The PDK used here is ASAP7 with modified .lib files: the timing, capacitance and power values were changed, while the .lef, .gds and wire RC files are unchanged. All results below are for the modified .lib, and differ from what the original PDK gives.

[src/rtl/alu_pkg.sv]
// alu_pkg: shared definitions for the registered ALU/MDU unit.
//   - ALU_CTRL_W   : width of the op-select field
//   - alu_base_e   : 4-bit codes of the ten single-cycle base ops
//   - alu_ctrl_e   : full 5-bit op codes (base ops with bit4=0, M ops 10xxx)
//   - fsm_state_e  : sequencing states of alu_mdu_seq
//   - is_mdu_op()  : true for a legal M-extension code
//   - is_div_op()  : true for DIV/DIVU/REM/REMU
package alu_pkg;

   localparam int ALU_CTRL_W = 5;

   // Numerically identical to the original single-cycle ALU encoding.
   typedef enum logic [3:0] {
      BASE_ADD  = 4'b0000,
      BASE_SUB  = 4'b0001,
      BASE_AND  = 4'b0010,
      BASE_OR   = 4'b0011,
      BASE_XOR  = 4'b0100,
      BASE_SLT  = 4'b0101,
      BASE_SLTU = 4'b0110,
      BASE_SLL  = 4'b0111,
      BASE_SRL  = 4'b1000,
      BASE_SRA  = 4'b1001
   } alu_base_e;

   typedef enum logic [ALU_CTRL_W-1:0] {
      ALU_ADD    = 5'b00000,
      ALU_SUB    = 5'b00001,
      ALU_AND    = 5'b00010,
      ALU_OR     = 5'b00011,
      ALU_XOR    = 5'b00100,
      ALU_SLT    = 5'b00101,
      ALU_SLTU   = 5'b00110,
      ALU_SLL    = 5'b00111,
      ALU_SRL    = 5'b01000,
      ALU_SRA    = 5'b01001,
      ALU_MUL    = 5'b10000,
      ALU_MULH   = 5'b10001,
      ALU_MULHSU = 5'b10010,
      ALU_MULHU  = 5'b10011,
      ALU_DIV    = 5'b10100,
      ALU_DIVU   = 5'b10101,
      ALU_REM    = 5'b10110,
      ALU_REMU   = 5'b10111
   } alu_ctrl_e;

   typedef enum logic [1:0] {
      ST_IDLE = 2'd0,
      ST_BUSY = 2'd1,
      ST_DONE = 2'd2
   } fsm_state_e;

   function automatic logic is_mdu_op(input logic [ALU_CTRL_W-1:0] ctrl);
      return ctrl[4] && !ctrl[3];
   endfunction

   function automatic logic is_div_op(input logic [ALU_CTRL_W-1:0] ctrl);
      return is_mdu_op(ctrl) && ctrl[2];
   endfunction

endpackage

[src/rtl/alu_base_comb.sv]
// alu_base_comb: purely combinational XLEN-wide ALU for the ten base ops.
// Ports:
//   op     in  4     base op code (alu_base_e); unused codes give 0
//   a      in  XLEN  first operand
//   b      in  XLEN  second operand; shifts use b[SHW-1:0]
//   result out XLEN  op result (SLT/SLTU zero-extended 0/1)
module alu_base_comb
   import alu_pkg::*;
#(
   parameter int XLEN = 32
)
(
   input  logic [3:0]      op,
   input  logic [XLEN-1:0] a,
   input  logic [XLEN-1:0] b,
   output logic [XLEN-1:0] result
);

   localparam int SHW = $clog2(XLEN);

   logic [SHW-1:0] shamt;
   assign shamt = b[SHW-1:0];

   // NOTE: every output of an always_comb gets a default first, so no path
   // through the case leaves it unassigned and no latch is inferred.
   always_comb begin
      result = '0;
      case (op)
         BASE_ADD:  result = a + b;
         BASE_SUB:  result = a - b;
         BASE_AND:  result = a & b;
         BASE_OR:   result = a | b;
         BASE_XOR:  result = a ^ b;
         BASE_SLT:  result = {{(XLEN-1){1'b0}}, ($signed(a) < $signed(b))};
         BASE_SLTU: result = {{(XLEN-1){1'b0}}, (a < b)};
         BASE_SLL:  result = a << shamt;
         BASE_SRL:  result = a >> shamt;
         BASE_SRA:  result = $signed(a) >>> shamt;
         default:   result = '0;
      endcase
   end

endmodule

[src/rtl/alu_mdu_seq.sv]
// alu_mdu_seq: registered ALU with iterative RV M-extension unit.
// Base ops (and illegal codes / M-op short-circuits) complete with latency 1;
// other M ops run one bit per cycle and complete with latency XLEN+1.
// Ports:
//   clk, rst_n            clock, asynchronous active-low reset
//   flush                 kills in-flight op or pending result (top priority)
//   in_valid / in_ready   op request handshake
//   alu_ctrl              5-bit op select (alu_ctrl_e)
//   operand_a, operand_b  XLEN-bit operands
//   out_valid / out_ready result handshake
//   result, zero          registered result and (result == 0)
module alu_mdu_seq
   import alu_pkg::*;
#(
   parameter int XLEN = 32
)
(
   input  logic                  clk,
   input  logic                  rst_n,
   input  logic                  flush,
   input  logic                  in_valid,
   output logic                  in_ready,
   input  logic [ALU_CTRL_W-1:0] alu_ctrl,
   input  logic [XLEN-1:0]       operand_a,
   input  logic [XLEN-1:0]       operand_b,
   output logic                  out_valid,
   input  logic                  out_ready,
   output logic [XLEN-1:0]       result,
   output logic                  zero
);

   localparam int CNT_W = $clog2(XLEN) + 1;
   localparam logic [XLEN-1:0] MOST_NEG = {1'b1, {(XLEN-1){1'b0}}};

   // State and datapath registers.
   fsm_state_e            state_q, state_d;
   logic [CNT_W-1:0]      cnt_q, cnt_d;
   logic [ALU_CTRL_W-1:0] op_q, op_d;
   logic                  neg_q, neg_d;     // negate final result (sign fix)
   logic [XLEN-1:0]       opnd_q, opnd_d;   // multiplicand or divisor magnitude
   logic [2*XLEN-1:0]     acc_q, acc_d;     // {hi, lo}: product, or {remainder, quotient}
   logic [XLEN-1:0]       result_q, result_d;
   logic                  zero_q, zero_d;

   logic accept;

   // ------------------------------------------------------------------
   // Base ALU
   // ------------------------------------------------------------------
   logic [XLEN-1:0] base_result;

   alu_base_comb #(.XLEN(XLEN)) u_base (
      .op     (alu_ctrl[3:0]),
      .a      (operand_a),
      .b      (operand_b),
      .result (base_result)
   );

   // ------------------------------------------------------------------
   // Start-of-op decode: magnitudes, sign fix, 1-cycle results
   // ------------------------------------------------------------------
   logic              sign_a, sign_b;
   logic [XLEN-1:0]   mag_a, mag_b;
   logic              divisor_zero, div_overflow;
   logic              start_short;
   logic [XLEN-1:0]   short_result;
   logic [2*XLEN-1:0] start_acc;
   logic [XLEN-1:0]   start_opnd;
   logic              start_neg;

   always_comb begin
      sign_a = 1'b0;
      sign_b = 1'b0;
      case (alu_ctrl)
         ALU_MULH, ALU_DIV, ALU_REM: begin
            sign_a = operand_a[XLEN-1];
            sign_b = operand_b[XLEN-1];
         end
         ALU_MULHSU: sign_a = operand_a[XLEN-1];
         default: ;
      endcase

      // The most-negative value negates to itself, which is its correct
      // unsigned magnitude.
      mag_a = sign_a ? -operand_a : operand_a;
      mag_b = sign_b ? -operand_b : operand_b;

      divisor_zero = (operand_b == '0);
      div_overflow = (operand_a == MOST_NEG) && (operand_b == '1);

      start_short  = 1'b1;
      short_result = '0;
      if (!alu_ctrl[4]) begin
         short_result = base_result;
      end else if (!is_mdu_op(alu_ctrl)) begin
         short_result = '0;
      end else if (is_div_op(alu_ctrl) && divisor_zero) begin
         // bit1 distinguishes REM/REMU from DIV/DIVU
         short_result = alu_ctrl[1] ? operand_a : '1;
      end else if ((alu_ctrl == ALU_DIV || alu_ctrl == ALU_REM) && div_overflow) begin
         short_result = alu_ctrl[1] ? '0 : MOST_NEG;
      end else begin
         start_short = 1'b0;
      end

      if (is_div_op(alu_ctrl)) begin
         start_acc  = {{XLEN{1'b0}}, mag_a};
         start_opnd = mag_b;
         // Remainder takes the dividend's sign, quotient the XOR of signs.
         start_neg  = alu_ctrl[1] ? sign_a : (sign_a ^ sign_b);
      end else begin
         start_acc  = {{XLEN{1'b0}}, mag_b};
         start_opnd = mag_a;
         start_neg  = sign_a ^ sign_b;
      end
   end

   // ------------------------------------------------------------------
   // One iteration of the shift-add multiplier / restoring divider
   // ------------------------------------------------------------------
   logic [XLEN:0]     mul_sum;
   logic [2*XLEN-1:0] mul_next;
   logic [XLEN:0]     div_shift, div_diff;
   logic              div_ge;
   logic [2*XLEN-1:0] div_next;
   logic [2*XLEN-1:0] iter_next, prod_signed;
   logic [XLEN-1:0]   quo_signed, rem_signed;
   logic [XLEN-1:0]   final_result;

   always_comb begin
      // Multiply: add multiplicand into the high half when the current low
      // bit of the multiplier is set, then shift the whole product right.
      mul_sum  = {1'b0, acc_q[2*XLEN-1:XLEN]}
               + (acc_q[0] ? {1'b0, opnd_q} : {(XLEN+1){1'b0}});
      mul_next = {mul_sum, acc_q[XLEN-1:1]};

      // Divide: shift the next dividend bit into the partial remainder and
      // subtract the divisor if it fits; the borrow bit tells us it did not.
      div_shift = {acc_q[2*XLEN-1:XLEN], acc_q[XLEN-1]};
      div_diff  = div_shift - {1'b0, opnd_q};
      div_ge    = !div_diff[XLEN];
      div_next  = {(div_ge ? div_diff[XLEN-1:0] : div_shift[XLEN-1:0]),
                   acc_q[XLEN-2:0], div_ge};

      iter_next   = is_div_op(op_q) ? div_next : mul_next;
      prod_signed = neg_q ? -iter_next : iter_next;
      quo_signed  = neg_q ? -iter_next[XLEN-1:0] : iter_next[XLEN-1:0];
      rem_signed  = neg_q ? -iter_next[2*XLEN-1:XLEN] : iter_next[2*XLEN-1:XLEN];

      case (op_q)
         ALU_MUL:                        final_result = prod_signed[XLEN-1:0];
         ALU_MULH, ALU_MULHSU, ALU_MULHU: final_result = prod_signed[2*XLEN-1:XLEN];
         ALU_DIV, ALU_DIVU:              final_result = quo_signed;
         default:                        final_result = rem_signed;
      endcase
   end

   // ------------------------------------------------------------------
   // FSM next-state and register updates
   // ------------------------------------------------------------------
   assign in_ready  = (state_q == ST_IDLE) || ((state_q == ST_DONE) && out_ready);
   assign out_valid = (state_q == ST_DONE);
   assign result    = result_q;
   assign zero      = zero_q;

   // in_ready already restricts accepts to IDLE or a draining DONE.
   assign accept = in_valid && in_ready && !flush;

   always_comb begin
      state_d  = state_q;
      cnt_d    = cnt_q;
      op_d     = op_q;
      neg_d    = neg_q;
      opnd_d   = opnd_q;
      acc_d    = acc_q;
      result_d = result_q;
      zero_d   = zero_q;

      case (state_q)
         ST_BUSY: begin
            acc_d = iter_next;
            cnt_d = cnt_q - CNT_W'(1);
            if (cnt_q == CNT_W'(1)) begin
               result_d = final_result;
               zero_d   = (final_result == '0);
               state_d  = ST_DONE;
            end
         end
         ST_DONE: begin
            if (out_ready) state_d = ST_IDLE;
         end
         default: ;
      endcase

      if (accept) begin
         op_d = alu_ctrl;
         if (start_short) begin
            result_d = short_result;
            zero_d   = (short_result == '0);
            state_d  = ST_DONE;
         end else begin
            cnt_d   = CNT_W'(XLEN);
            acc_d   = start_acc;
            opnd_d  = start_opnd;
            neg_d   = start_neg;
            state_d = ST_BUSY;
         end
      end

      // Flush wins over both accept and completion; the visible result is kept.
      if (flush) begin
         state_d  = ST_IDLE;
         result_d = result_q;
         zero_d   = zero_q;
      end
   end

   // NOTE: sequential state uses non-blocking assignments so every flop
   // samples its _d value from before the clock edge.
   always_ff @(posedge clk or negedge rst_n) begin
      if (!rst_n) begin
         state_q  <= ST_IDLE;
         cnt_q    <= '0;
         op_q     <= '0;
         neg_q    <= 1'b0;
         opnd_q   <= '0;
         acc_q    <= '0;
         result_q <= '0;
         zero_q   <= 1'b0;
      end else begin
         state_q  <= state_d;
         cnt_q    <= cnt_d;
         op_q     <= op_d;
         neg_q    <= neg_d;
         opnd_q   <= opnd_d;
         acc_q    <= acc_d;
         result_q <= result_d;
         zero_q   <= zero_d;
      end
   end

endmodule

[config.mk]
export PLATFORM = asap7
export DESIGN_NAME = alu_mdu_seq
export DESIGN_NICKNAME = d
export VERILOG_FILES = /design/src/rtl/alu_pkg.sv /design/src/rtl/alu_base_comb.sv /design/src/rtl/alu_mdu_seq.sv
export SDC_FILE = /design/constraint.sdc
export NUM_CORES = 1
export LEC_CHECK = 0
export BC_NLDM_LIB_FILES = /design/modified/asap7sc7p5t_AO_RVT_FF_nldm_211120.lib /design/modified/asap7sc7p5t_INVBUF_RVT_FF_nldm_220122.lib /design/modified/asap7sc7p5t_OA_RVT_FF_nldm_211120.lib /design/modified/asap7sc7p5t_SIMPLE_RVT_FF_nldm_211120.lib /design/modified/asap7sc7p5t_SEQ_RVT_FF_nldm_220123.lib
export BUFFER_PORTS_ARGS = -buffer_cell BUFx3_ASAP7_75t_R
export CAP_MARGIN = 40
export CORE_ASPECT_RATIO = 1.1
export CORE_MARGIN = 1.5
export CORE_UTILIZATION = 61
export CORNER = BC
export CTS_CLUSTER_DIAMETER = 10
export DETAILED_ROUTE_END_ITERATION = 6
export GPL_TIMING_DRIVEN = 0
export PLACE_DENSITY = 0.81
export SYNTH_ARGS = -nofsm -noshare
export SYNTH_HDL_FRONTEND = slang
export SYNTH_SLANG_ARGS = --single-unit
[constraint.sdc]
# times in ps, capacitances in fF
create_clock -name clk -period 2360 [get_ports clk]
set_clock_uncertainty 5 [all_clocks]
set_input_delay 472 -clock clk [delete_from_list [all_inputs] [get_ports clk]]
set_output_delay 472 -clock clk [all_outputs]
set_load 0.5 [all_outputs]
[asap7_excerpts/config.mk]
# Excerpt of asap7/config.mk
# The design's config.mk overrides what is set with ?=.
export DONT_USE_CELLS          = *x1p*_ASAP7* *xp*_ASAP7*
export DONT_USE_CELLS          += SDF* ICG*
export IO_PLACER_H             ?= M4
export IO_PLACER_V             ?= M5
export MIN_ROUTING_LAYER       ?= M2
export MIN_CLK_ROUTING_LAYER   ?= M4
export MAX_ROUTING_LAYER       ?= M7
[asap7_excerpts/tech.lef]
# Excerpt of asap7/lef/asap7_tech_1x_201209.lef
LAYER M1
  TYPE ROUTING ;
  DIRECTION VERTICAL ;
  PITCH 0.036 ;
  WIDTH 0.018 ;
END M1
LAYER M2
  TYPE ROUTING ;
  DIRECTION HORIZONTAL ;
  WIDTH 0.018 ;
  PITCH 0.045 0.036 ;
END M2
LAYER M3
  TYPE ROUTING ;
  DIRECTION VERTICAL ;
  PITCH 0.036 ;
  WIDTH 0.018 ;
END M3
LAYER M4
  TYPE ROUTING ;
  DIRECTION HORIZONTAL ;
  PITCH 0.048 ;
  WIDTH 0.024 ;
END M4
LAYER M5
  TYPE ROUTING ;
  DIRECTION VERTICAL ;
  PITCH 0.048 ;
  WIDTH 0.024 ;
END M5
LAYER M6
  TYPE ROUTING ;
  DIRECTION HORIZONTAL ;
  PITCH 0.064 ;
  WIDTH 0.032 ;
END M6
LAYER M7
  TYPE ROUTING ;
  DIRECTION VERTICAL ;
  PITCH 0.064 ;
  WIDTH 0.032 ;
  TYPE ROUTING ;
  DIRECTION VERTICAL ;
END M7
# Excerpt of asap7/lef/asap7sc7p5t_28_R_1x_220121a.lef
SITE asap7sc7p5t
  CLASS CORE ;
  SIZE 0.054 BY 0.270 ;
END asap7sc7p5t
[asap7_excerpts/setRC.tcl]
# Excerpt of asap7/setRC.tcl
# kohm/um and fF/um, for estimates until the routed wires are extracted.
set_layer_rc -layer M2 -resistance 4.62311E-02 -capacitance 1.84542E-01
set_layer_rc -layer M3 -resistance 3.63251E-02 -capacitance 1.53955E-01
set_layer_rc -layer M4 -resistance 2.03083E-02 -capacitance 1.89434E-01
set_layer_rc -layer M5 -resistance 1.93005E-02 -capacitance 1.71593E-01
set_layer_rc -layer M6 -resistance 1.18619E-02 -capacitance 1.76146E-01
set_layer_rc -layer M7 -resistance 1.25311E-02 -capacitance 1.47030E-01
set_wire_rc -signal -resistance 3.23151E-02 -capacitance 1.73323E-01
set_wire_rc -clock -resistance 5.13971E-02 -capacitance 1.44549E-01
[asap7_excerpts/modified/cells.lib]
/* Modified .lib (not the original ASAP7 values) */
/* An excerpt, not the whole library; the values are the modified ones that the flow read. It holds,
   for a selection of cell families, the type with the most instances after synthesis. It also
   covers part of the worst setup path after synthesis. Some of that path's arcs have their delay
   table, with only the index points near the path's slews and loads. Of an arc's conditions, only
   those that set its delay on the path are kept. The other tables are samples, cut to their first
   index points. Units and nominal conditions, the same in each file, are given once. Other cells,
   attributes and tables are omitted. */
/* /design/modified/asap7sc7p5t_AO_RVT_FF_nldm_211120.lib (modified) */
library (asap7sc7p5t_AO_RVT_FF_nldm_211120) {
  delay_model : table_lookup;
  capacitive_load_unit (1,ff);
  leakage_power_unit : "1pW";
  time_unit : "1ps";
  voltage_unit : "1V";
  nom_voltage : 0.77;
  lu_table_template (delay_template_7x7_x1) {
    variable_1 : input_net_transition;
    variable_2 : total_output_net_capacitance;
  }
  power_lut_template (power_template_7x7_x1) {
    variable_1 : input_transition_time;
    variable_2 : total_output_net_capacitance;
  }
  cell (AO211x2_ASAP7_75t_R) {
    area : 0.23328;
    pin (Y) {
      direction : output;
      function : "(A1 * A2) + (B) + (C)";
      timing () {
        related_pin : "B";
        timing_sense : positive_unate;
        timing_type : combinational;
        when : "(A1 * !A2 * !C)";
        cell_rise (delay_template_7x7_x1) {
          index_1 ("5, 10, 20");
          index_2 ("1.44, 2.88");
          values ( \
            "21.3521, 24.4925", \
            "23.084, 26.2178", \
            "26.897, 30.0152" \
          );
        }
      }
    }
    pin (A1) {
      direction : input;
      capacitance : 1.43862;
    }
    pin (A2) {
      direction : input;
      capacitance : 1.36322;
    }
    pin (B) {
      direction : input;
      capacitance : 1.30145;
    }
    pin (C) {
      direction : input;
      capacitance : 1.35945;
    }
  }
  cell (AO21x1_ASAP7_75t_R) {
    area : 0.08748;
    leakage_power () {
      value : 50.8494;
    }
    pin (Y) {
      direction : output;
      function : "(A1 * A2) + (B)";
      internal_power () {
        related_pin : "B";
        when : "(!A1 * !A2)";
        rise_power (power_template_7x7_x1) {
          index_1 ("5, 10");
          index_2 ("0.72, 1.44, 2.88");
          values ( \
            "0.0984048, 0.103034, 0.107049", \
            "0.0936798, 0.0974892, 0.101645" \
          );
        }
      }
    }
    pin (A1) {
      direction : input;
      capacitance : 0.892812;
    }
    pin (A2) {
      direction : input;
      capacitance : 0.913209;
    }
    pin (B) {
      direction : input;
      capacitance : 0.913627;
    }
  }
}
/* /design/modified/asap7sc7p5t_INVBUF_RVT_FF_nldm_220122.lib (modified) */
library (asap7sc7p5t_INVBUF_RVT_FF_nldm_211120) {
  lu_table_template (delay_template_7x7_x1) {
    variable_1 : input_net_transition;
    variable_2 : total_output_net_capacitance;
  }
  cell (BUFx2_ASAP7_75t_R) {
    area : 0.0729;
    leakage_power () {
      value : 102.635;
    }
    pin (Y) {
      direction : output;
      function : "A";
      timing () {
        related_pin : "A";
        timing_sense : positive_unate;
        timing_type : combinational;
        cell_fall (delay_template_7x7_x1) {
          index_1 ("5, 10, 20, 40, 80, 160");
          index_2 ("2.88, 5.76, 11.52, 23.04");
          values ( \
            "28.0899, 34.9578, 47.4534, 71.6791", \
            "31.0412, 37.8563, 50.3482, 74.6006", \
            "36.6829, 43.5029, 55.9188, 80.158", \
            "45.4739, 52.5265, 65.1055, 89.3756", \
            "57.7222, 64.969, 77.8963, 102.102", \
            "74.7153, 82.6195, 95.8023, 120.079" \
          );
        }
      }
    }
    pin (A) {
      direction : input;
      capacitance : 0.611665;
    }
  }
  cell (INVx1_ASAP7_75t_R) {
    area : 0.04374;
    leakage_power () {
      value : 39.4656;
    }
    pin (Y) {
      direction : output;
      function : "!A";
      timing () {
        related_pin : "A";
        timing_sense : negative_unate;
        timing_type : combinational;
        cell_rise (delay_template_7x7_x1) {
          index_1 ("5, 10");
          index_2 ("0.72, 1.44");
          values ( \
            "10.1932, 14.069", \
            "13.0939, 17.3694" \
          );
        }
      }
    }
    pin (A) {
      direction : input;
      capacitance : 0.936691;
    }
  }
}
/* /design/modified/asap7sc7p5t_OA_RVT_FF_nldm_211120.lib (modified) */
library (asap7sc7p5t_OA_RVT_FF_nldm_211120) {
  lu_table_template (delay_template_7x7_x1) {
    variable_1 : input_net_transition;
    variable_2 : total_output_net_capacitance;
  }
  cell (OA21x2_ASAP7_75t_R) {
    area : 0.10206;
    leakage_power () {
      value : 71.0358;
    }
    pin (Y) {
      direction : output;
      function : "(A1 * B) + (A2 * B)";
      timing () {
        related_pin : "A2";
        timing_sense : positive_unate;
        timing_type : combinational;
        cell_fall (delay_template_7x7_x1) {
          index_1 ("10, 20");
          index_2 ("1.44, 2.88");
          values ( \
            "25.7859, 29.2179", \
            "30.0158, 33.4644" \
          );
        }
      }
    }
    pin (A1) {
      direction : input;
      capacitance : 0.729661;
    }
    pin (A2) {
      direction : input;
      capacitance : 0.765218;
    }
    pin (B) {
      direction : input;
      capacitance : 0.750859;
    }
  }
}
/* /design/modified/asap7sc7p5t_SIMPLE_RVT_FF_nldm_211120.lib (modified) */
library (asap7sc7p5t_SIMPLE_RVT_FF_nldm_250407) {
  lu_table_template (delay_template_7x7) {
    variable_1 : input_net_transition;
    variable_2 : total_output_net_capacitance;
  }
  power_lut_template (power_template_7x7) {
    variable_1 : input_transition_time;
    variable_2 : total_output_net_capacitance;
  }
  cell (AND2x2_ASAP7_75t_R) {
    area : 0.08748;
    cell_leakage_power : 95.959;
    leakage_power () {
      value : 95.959;
    }
    pin (Y) {
      direction : output;
      function : "(A * B)";
    }
    pin (A) {
      direction : input;
      capacitance : 0.718219;
    }
    pin (B) {
      direction : input;
      capacitance : 0.732804;
    }
  }
  cell (AND5x1_ASAP7_75t_R) {
    area : 0.11664;
    pin (Y) {
      direction : output;
      function : "(A * B * C * D * E)";
      timing () {
        related_pin : "C";
        timing_sense : positive_unate;
        timing_type : combinational;
        cell_rise (delay_template_7x7) {
          index_1 ("5, 10, 20");
          index_2 ("5.76, 11.52");
          values ( \
            "47.0615, 64.8831", \
            "48.0246, 65.8557", \
            "49.7731, 67.5959" \
          );
        }
      }
    }
    pin (A) {
      direction : input;
      capacitance : 0.718542;
    }
    pin (B) {
      direction : input;
      capacitance : 0.66172;
    }
    pin (C) {
      direction : input;
      capacitance : 0.659925;
    }
    pin (D) {
      direction : input;
      capacitance : 0.659516;
    }
    pin (E) {
      direction : input;
      capacitance : 0.711714;
    }
  }
  cell (FAx1_ASAP7_75t_R) {
    area : 0.20412;
    pin (CON) {
      direction : output;
      function : "(!A * !B) + (!A * !CI) + (!B * !CI)";
      timing () {
        related_pin : "CI";
        timing_sense : negative_unate;
        timing_type : combinational;
        when : "(!A * B)";
        cell_rise (delay_template_7x7) {
          index_1 ("10, 20");
          index_2 ("1.44, 2.88, 5.76, 11.52");
          values ( \
            "21.6286, 30.3981, 47.6283, 81.8141", \
            "25.1525, 33.931, 51.2241, 85.5133" \
          );
        }
      }
    }
    pin (SN) {
      direction : output;
      function : "(A * B * !CI) + (A * !B * CI) + (!A * B * CI) + (!A * !B * !CI)";
    }
    pin (A) {
      direction : input;
      capacitance : 2.6767;
    }
    pin (B) {
      direction : input;
      capacitance : 2.93699;
    }
    pin (CI) {
      direction : input;
      capacitance : 2.16319;
    }
  }
  cell (MAJx2_ASAP7_75t_R) {
    area : 0.13122;
    cell_leakage_power : 104.583;
    leakage_power () {
      value : 104.583;
    }
    pin (Y) {
      direction : output;
      function : "(A * B) + (A * C) + (B * C)";
    }
    pin (A) {
      direction : input;
      capacitance : 0.864717;
    }
    pin (B) {
      direction : input;
      capacitance : 1.63842;
    }
    pin (C) {
      direction : input;
      capacitance : 1.41095;
    }
  }
  cell (NAND2x1_ASAP7_75t_R) {
    area : 0.08748;
    cell_leakage_power : 56.9578;
    leakage_power () {
      value : 56.9578;
    }
    pin (Y) {
      direction : output;
      function : "(!A) + (!B)";
      timing () {
        related_pin : "A";
        timing_sense : negative_unate;
        timing_type : combinational;
        cell_rise (delay_template_7x7) {
          index_1 ("5, 10");
          index_2 ("0.72, 1.44, 2.88");
          values ( \
            "8.22024, 10.3426, 14.4683", \
            "9.95762, 12.0927, 16.2464" \
          );
        }
      }
    }
    pin (A) {
      direction : input;
      capacitance : 1.03582;
    }
    pin (B) {
      direction : input;
      capacitance : 1.03733;
    }
  }
  cell (NOR2x1_ASAP7_75t_R) {
    area : 0.08748;
    cell_leakage_power : 40.8269;
    leakage_power () {
      value : 40.8269;
    }
    pin (Y) {
      direction : output;
      function : "(!A * !B)";
      timing () {
        related_pin : "B";
        timing_sense : negative_unate;
        timing_type : combinational;
        cell_fall (delay_template_7x7) {
          index_1 ("40, 80");
          index_2 ("0.72, 1.44, 2.88");
          values ( \
            "18.8975, 24.6787, 34.0126", \
            "24.0834, 31.6895, 43.9596" \
          );
        }
      }
    }
    pin (A) {
      direction : input;
      capacitance : 1.53611;
    }
    pin (B) {
      direction : input;
      capacitance : 1.55691;
    }
  }
  cell (OR3x1_ASAP7_75t_R) {
    area : 0.08748;
    cell_leakage_power : 58.2454;
    leakage_power () {
      value : 58.2454;
    }
    pin (Y) {
      direction : output;
      function : "(A) + (B) + (C)";
      timing () {
        related_pin : "A";
        timing_sense : positive_unate;
        timing_type : combinational;
        cell_rise (delay_template_7x7) {
          index_1 ("5, 10");
          index_2 ("0.72, 1.44");
          values ( \
            "15.9768, 19.3058", \
            "18.2275, 21.5606" \
          );
        }
      }
    }
    pin (A) {
      direction : input;
      capacitance : 0.705991;
    }
    pin (B) {
      direction : input;
      capacitance : 0.662242;
    }
    pin (C) {
      direction : input;
      capacitance : 0.697969;
    }
  }
  cell (TIEHIx1_ASAP7_75t_R) {
    area : 0.04374;
    cell_leakage_power : 0.570798;
    leakage_power () {
      value : 0.570798;
    }
    pin (H) {
      direction : output;
      function : "1";
    }
  }
  cell (XNOR2x2_ASAP7_75t_R) {
    area : 0.16038;
    cell_leakage_power : 172.889;
    leakage_power () {
      value : 172.889;
    }
    pin (Y) {
      direction : output;
      function : "(A * B) + (!A * !B)";
      internal_power () {
        related_pin : "B";
        rise_power (power_template_7x7) {
          index_1 ("5, 10");
          index_2 ("1.44, 2.88, 5.76");
          values ( \
            "1.28126, 1.30148, 1.31864", \
            "1.26902, 1.28803, 1.30624" \
          );
        }
      }
    }
    pin (A) {
      direction : input;
      capacitance : 1.49349;
    }
    pin (B) {
      direction : input;
      capacitance : 1.39979;
    }
  }
  cell (XOR2x2_ASAP7_75t_R) {
    area : 0.16038;
    pin (Y) {
      direction : output;
      function : "(A * !B) + (!A * B)";
      timing () {
        related_pin : "B";
        timing_sense : non_unate;
        timing_type : combinational;
        cell_rise (delay_template_7x7) {
          index_1 ("5, 10, 20");
          index_2 ("1.44, 2.88");
          values ( \
            "38.9603, 43.2542", \
            "41.643, 45.9492", \
            "46.4978, 50.8001" \
          );
        }
      }
    }
    pin (A) {
      direction : input;
      capacitance : 1.37424;
    }
    pin (B) {
      direction : input;
      capacitance : 1.4928;
    }
  }
}
/* /design/modified/asap7sc7p5t_SEQ_RVT_FF_nldm_220123.lib (modified) */
library (asap7sc7p5t_SEQ_RVT_FF_nldm_220123) {
  lu_table_template (delay_template_7x7) {
    variable_1 : input_net_transition;
    variable_2 : total_output_net_capacitance;
  }
  power_lut_template (passive_power_template_7x1) {
    variable_1 : input_transition_time;
  }
  cell (DFFASRHQNx1_ASAP7_75t_R) {
    area : 0.37908;
    leakage_power () {
      value : 129.656;
    }
    pin (QN) {
      direction : output;
      function : "IQN";
      timing () {
        related_pin : "CLK";
        timing_sense : non_unate;
        timing_type : rising_edge;
        cell_rise (delay_template_7x7) {
          index_1 ("5, 10");
          index_2 ("0.72, 1.44, 2.88");
          values ( \
            "52.0909, 57.0709, 65.2906", \
            "54.2272, 59.2214, 67.4451" \
          );
        }
      }
    }
    pin (CLK) {
      direction : input;
      capacitance : 0.684287;
      internal_power () {
        when : "(!D * !RESETN * !SETN * !QN)";
        rise_power (passive_power_template_7x1) {
          index_1 ("5, 10");
          values ( \
            "0.22746, 0.224169" \
          );
        }
      }
    }
    pin (D) {
      direction : input;
      capacitance : 0.847863;
    }
    pin (RESETN) {
      direction : input;
      capacitance : 1.09196;
    }
    pin (SETN) {
      direction : input;
      capacitance : 1.58367;
    }
    ff (IQN,IQNN) {
      clear : "!SETN";
      clocked_on : "CLK";
      next_state : "!D";
      preset : "!RESETN";
    }
  }
}
# results with the modified .lib
* Yosys cells after proc, flatten, opt, wreduce, memory -nomap -nowiden
Index checks and enable logic that the tools add are counted.
Word-level totals: output and inout port bits 35, memory bits (writable) 0, register bits 143, memories 0, latch bits 0, bits in read-only memories 0, input bits 74
Cells by class: bitwise operators 5, add/subtract/negate cells 10, reductions and logical operators 28, eq/ne operators 26, magnitude comparators 2, divide/modulo/power cells 0, multiplexer cells 46, multipliers 0, shifts and indexed selects 3
Operators with widths (count):
- $mux W32 | 18
- $mux W64 | 5
- $pmux W32 S10 | 1
- $neg A32 Y32 | 4
- $logic_not A32 Y1 | 3
- $pmux W32 S3 | 1
- $eq A32 B32 Y1 const B | 2
- $lt A32 B32 Y1 | 2
- $neg A64 Y64 | 1
- $eq A5 B5 Y1 const B | 10
- $add A32 B32 Y33 | 1
- $sub A33 B32 Y33 | 1
- $add A32 B32 Y32 | 1
- $and A32 B32 Y32 | 1
- $or A32 B32 Y32 | 1
- $shl A32 B5 Y32 | 1
- $shr A32 B5 Y32 | 1
- $sshr A32 B5 Y32 | 1
- $sub A32 B32 Y32 | 1
- $xor A32 B32 Y32 | 1
- $mux W6 | 3
- $eq A4 B3 Y1 const B | 4
- $mux W1 | 12
- $logic_and A1 B1 Y1 | 10
- 23 further kinds | 34

* Logic depth before layout (Yosys ltp)
word-level depth 12, gate-level depth with buffers 25

* Hierarchy
From an unflattened synthesis, not the netlist that was laid out.
Second synthesis, totals: cell total of the unflattened synthesis 4174, area, all modules 467.610 um^2
Modules (own cells, without submodules):
- alu_mdu_seq | cells an instance 2651, area an instance 314.228 um^2, instances 1
- alu_base_comb | cells an instance 1523, area an instance 153.382 um^2, instances 1

* Least setup slack after synthesis
No wires, ideal clock.
path type input to register, start in operand_b[0], end reg zero_q (netlist: zero), slack 1048.0 ps, data arrival time 1285.9 ps, data required time 2333.9 ps, path buffers 5, stages 23, setup time 21.1 ps, cell sequence BUFx2 > BUFx2 > BUFx2 > BUFx2 > BUFx2 > AND2x2 > FAx1 > NOR2x1 > AO221x1 > AOI211x1 > OA31x2 > AOI21x1 > OA21x2 > OA21x2 > XOR2x2 > OA211x2 > AND5x1 > AND5x1 > AND5x1 > AND4x1 > AND4x1 > AND4x1 > AO211x2
Between the ends: cells in the longest elaborated chain, start to end 10, elaborated cells between the ends (all ways) 27, those cells by class add/sub: 2; order compare: 2; eq/ne: 1; shift: 3; mux: 11; bitwise: 3; reduce/logical: 5
RTL lines:
- start, declared | line alu_mdu_seq.sv:25 | input logic [XLEN-1:0] operand_b,
- parallel branches: the longest is 8 deep, another holds $sub A32 B32 Y32
- $mux W1 * | line alu_mdu_seq.sv:197 | if (start_short) begin
- $mux W1 * | line alu_mdu_seq.sv:195 | if (accept) begin
- end signal, assigned | line alu_mdu_seq.sv:238 | zero_q <= zero_d;
- end, declared | line alu_mdu_seq.sv:43 | logic zero_q, zero_d;
Mark *: on every way between the ends. A chain may end at the register's enable or synchronous reset.

* Final worst setup path
Same ends and word-level chain as after synthesis.

* Use of the excerpt's cells after synthesis
Instances and area:
- AO21x1 | count 413, area of all instances 36.129 um^2
- BUFx2 | count 348, area of all instances 25.369 um^2
- AND2x2 | count 292, area of all instances 25.544 um^2
- INVx1 | count 265, area of all instances 11.591 um^2
- NAND2x1 | count 261, area of all instances 22.832 um^2
- OA21x2 | count 247, area of all instances 25.209 um^2
- XNOR2x2 | count 222, area of all instances 35.604 um^2
- OR3x1 | count 160, area of all instances 13.997 um^2
- DFFASRHQNx1 | count 143, area of all instances 54.208 um^2
- NOR2x1 | count 135, area of all instances 11.810 um^2
- MAJx2 | count 78, area of all instances 10.235 um^2
- XOR2x2 | count 57, area of all instances 9.142 um^2
- AND5x1 | count 35, area of all instances 4.082 um^2
- AO211x2 | count 12, area of all instances 2.799 um^2
- FAx1 | count 6, area of all instances 1.225 um^2
- TIEHIx1 | count 1, area of all instances 0.044 um^2
- types not in the excerpt (30) | count 1207, area of all instances 146.704 um^2
- all cells | count 3882, area of all instances 436.525 um^2

* Slew, load and delay along the worst setup path after synthesis
No wires, ideal clock.
Start of the path: path type input to register, arrival at the input port 472.0 ps
Arcs:
- BUFx2 | arc A->Y, edges fall->fall, input slew 0.0 ps, load 4.65 fF, cell delay 29.4 ps
- BUFx2 | arc A->Y, edges fall->fall, input slew 26.3 ps, load 7.42 fF, cell delay 49.9 ps
- BUFx2 | arc A->Y, edges fall->fall, input slew 38.9 ps, load 6.72 fF, cell delay 54.1 ps
- BUFx2 | arc A->Y, edges fall->fall, input slew 36.7 ps, load 7.90 fF, cell delay 55.7 ps
- BUFx2 | arc A->Y, edges fall->fall, input slew 41.6 ps, load 7.31 fF, cell delay 56.4 ps
- AND2x2 | arc A->Y, edges fall->fall, input slew 39.3 ps, load 2.16 fF, cell delay 29.2 ps
- FAx1 | arc CI->CON, edges fall->rise, input slew 12.4 ps, load 3.99 fF, cell delay 37.9 ps
- NOR2x1 | arc B->Y, edges rise->fall, input slew 77.6 ps, load 0.77 fF, cell delay 24.3 ps
- AO221x1 | arc C->Y, edges fall->fall, input slew 30.7 ps, load 5.59 fF, cell delay 49.6 ps
- AOI211x1 | arc A1->Y, edges fall->rise, input slew 39.9 ps, load 1.13 fF, cell delay 19.9 ps
- OA31x2 | arc A1->Y, edges rise->rise, input slew 29.5 ps, load 3.95 fF, cell delay 45.7 ps
- AOI21x1 | arc A2->Y, edges rise->fall, input slew 24.4 ps, load 4.70 fF, cell delay 21.9 ps
- OA21x2 | arc A1->Y, edges fall->fall, input slew 33.2 ps, load 2.87 fF, cell delay 35.3 ps
- OA21x2 | arc A2->Y, edges fall->fall, input slew 17.1 ps, load 1.48 fF, cell delay 28.9 ps
- XOR2x2 | arc B->Y, edges fall->rise, input slew 11.7 ps, load 0.67 fF, cell delay 40.2 ps
- OA211x2 | arc A2->Y, edges rise->rise, input slew 12.0 ps, load 2.24 fF, cell delay 31.4 ps
- AND5x1 | arc D->Y, edges rise->rise, input slew 18.9 ps, load 0.71 fF, cell delay 34.6 ps
- AND5x1 | arc E->Y, edges rise->rise, input slew 13.8 ps, load 0.66 fF, cell delay 33.8 ps
- AND5x1 | arc C->Y, edges rise->rise, input slew 13.7 ps, load 0.80 fF, cell delay 33.3 ps
- AND4x1 | arc D->Y, edges rise->rise, input slew 14.3 ps, load 0.78 fF, cell delay 25.6 ps
- AND4x1 | arc C->Y, edges rise->rise, input slew 12.1 ps, load 0.78 fF, cell delay 25.2 ps
- AND4x1 | arc C->Y, edges rise->rise, input slew 12.1 ps, load 1.28 fF, cell delay 27.5 ps
- AO211x2 | arc B->Y, edges rise->rise, input slew 15.8 ps, load 0.85 fF, cell delay 24.0 ps
End of the path: data arrival time 1285.9 ps, data required time 2333.9 ps, slack 1048.0 ps

# results with the modified .lib
==> metrics.md <==
| Metric | Value |
|---|---|
| Overall routing resource usage | 0.204 |
| H-tree Lvls | 4 |
| Worst Setup End Kind | flip-flop |
| Final setup TNS | 0 ps |
| Synth Area per Inst | 0.112 µm² |
| Fin. Hold Viols | 0 |
| Rows | 103 |
| RSZ-0062 raised after global routing | false |
| Die footprint | 885 µm² |
| Tot Pwr | 1.40 mW |
| Postcts setup bufs | 0 |
| Leading post-synthesis cells by instance count | AO21x1, BUFx2, AND2x2 |
| Layout cell share with drive strength beyond 1 | 0.433 |
| Maxcap violations | 0 |
| Post-detail-place hpwl | 12900 µm |
| Synth Flop Type | DFFASRHQNx1 |
| FF/Latch Area | 54.2 µm² |
| Final Wtd Congestion | 0.784 |
| Crit path time final | 1331 ps |
| Max-slew violation count | 0 |
| N_diodes | 0 |
| Leakage | 262 nW |
| Max rail drop VDD | 1.44 mV |
| Number of clock sinks | 143 |
| Hold WC Path Type | flip-flop to flip-flop |
| Post-synth top area share | 0.124 |
| Worst Path Arrival | 1424 ps |
| Largest net degree at the start of global routing | 47 |
| # hold bufs at CTS | 0 |
| DRT iter0 DRCs | 1431 |
| Buffers on Ports | 71 |
| GRT Residual Overflow | 0 |
| Area contributors post-synth | DFFASRHQNx1, AO21x1, XNOR2x2 |
| Die span in y | 31.1 µm |
| CTS tree | done |
| Via density per instance | 9.69 |
| Slew HR | 0.412 |
| DRC viols | 0 |
| Worst Tran Pin Value | 188 ps |
| Root buf cell | BUFx8 |
| Critical path type | input port to flip-flop |
| FFs w/ async S/R, synth | 1.00 |
| Clk Latency, worst-skew pair | 125 ps |
| Area occupied by multi-input gates | 343 µm² |
| Most numerous cell in the Yosys netlist | AO21x1 |
| Area grow syn2layout | 6.99% |
| Routed WL per cell | 3.60 µm |
| Layout Nets | 4197 |
| Post-Syn Area | 437 µm² |
| YS warnings | 1 |
| Global-route wire length before repair | 22200 µm |
| Top-level port count | 109 |
| Max Clk Rate | 0.751 GHz |
| PwrDens | 2990 mW/mm² |
| Status | finished clean |
| Number of global-route vias before repair | 36800 |
| Initial Util | 0.616 |
| Post-route ant nets | 0 |
| Post-CTS sizing | 0 |
| Mapped Cells | 3882 |
| Final period utilization | 0.564 |
| Sequential-to-total area share from yosys stat | 0.124 |
| Crit start category | input port |
| Final setup violation count | 0 |
| Seq cells post-synth | 143 |
| Core area | 709 µm² |
| Drt total wl | 15800 µm |
| Worst EP required | 2452 ps |
| Total CTS buffers | 17 |
| Crit path max fanout | 10 |
| Clock tree buffer depth | 2 |
| Clk pin slew, worst setup/hold paths | 24 ps |
| DR vias | 42500 |
| Synth cell types | 46 |
| Filler cell count | 4081 |
| Synth area leader | DFFASRHQNx1 |
| Die W | 28.5 µm |
| Drt pass-1 iters | 5 |
==> power by group <==
group	switching [mW]	leakage (nW)	total, mW	internal [mW]
clock network	0.0652	8.92	0.139	0.0738
registers	0.0261	10.9	0.110	0.0834
logic	0.722	242	1.15	0.428
total	0.813	262	1.40	0.585
==> path summary, 6_finish.rpt <==
check                             start  slack [ps]          to  cells past startpoint
max in group asynchronous         rst_n        1811   opnd_q[7]                      3
hold / removal               result[19]          54  result[19]                      1
setup / recovery           operand_b[0]        1029        zero                     24
min in group asynchronous         rst_n         346   acc_q[59]                      1
hold reg to reg              result[19]          54  result[19]                      1
setup reg to reg               acc_q[0]        1170        zero                     23
==> metrics by stage <==
step	util	setup WS, ps	hold WS, ps	cell area, µm²	std cells
CTS	0.659	1046	53.9	467	4388
finish	0.659	1029	54.3	467	4388
detailed placement	0.645	927	53.8	458	4356
global route	0.659	1023	56.5	467	4388
floorplan	-	1048	51.7	443	4024
global placement	0.644	927	53.5	456	4353
==> final cells by class <==
class                           count  area share
Multi-Input combinational cell   3104       0.735
Clock buffer                       20      0.0134
Sequential cell                   143       0.116
Buffer                            368      0.0584
Clock inverter                     12     0.00696
Tie cell                          143      0.0134
Tap cell                          258      0.0161
Inverter                          266      0.0249
Timing Repair Buffer               74      0.0155
==> cells by family (layout without fill, tap and decap cells) <==
logic type / after synthesis / count (layout) / share of synthesized area
other: 1 / 143 / 0.000100
AO/OA/AOI/OAI: 1455 / 1455 / 0.388
XOR/XNOR: 279 / 279 / 0.103
flip-flops: 143 / 143 / 0.124
AND/OR/NAND/NOR: 1286 / 1286 / 0.270
buffers and inverters: 634 / 740 / 0.0891
adder cells (fa/ha/maj): 84 / 84 / 0.0263
==> layout by cell type, fill, tap and decap left out, types with 143 or more instances in the layout <==
cell type	instances
AND2x2	292
AND3x1	165
AO21x1	413
BUFx2	348
DFFASRHQNx1	143
INVx1	265
NAND2x1	261
OA211x2	244
OA21x2	247
OR3x1	160
TIEHIx1	143
XNOR2x2	222
==> state kept, by name, indices dropped and copies added (netlist names) <==
name,flops
acc_q,64
cnt_q,6
neg_q,1
op_q,5
opnd_q,32
result,32
state_q,2
zero,1
==> worst max-delay path, stage by stage <==
cell      delay [ps]
BUFx2             30
BUFx2             58
BUFx2             65
BUFx2             66
BUFx2             69
AND2x2            35
FAx1              43
NOR2x1            27
AO221x1           52
AOI211x1          23
OA31x2            51
AOI21x1           28
OAI21x1           49
AO21x1            33
AO21x1            27
AO32x1            39
OA222x2           48
AO221x1           26
AND2x2            20
AND5x1            30
AND4x1            27
AND4x1            26
AND4x1            31
AO211x2           27
==> per-layer routing <==
layer | wire length (µm) | share of wire | up-vias | track usage
M1 | - | - | 14400 | -
M2 | 3930 | 0.25 | 22100 | 0.373
M3 | 7660 | 0.48 | 4820 | 0.429
M4 | 2530 | 0.16 | 1028 | 0.0671
M5 | 1490 | 0.094 | 87 | 0.116
M6 | 64 | 0.0040 | 31 | 0.00207
M7 | 141 | 0.0089 | - | 0.0161
(Power assumes the default switching activity.)
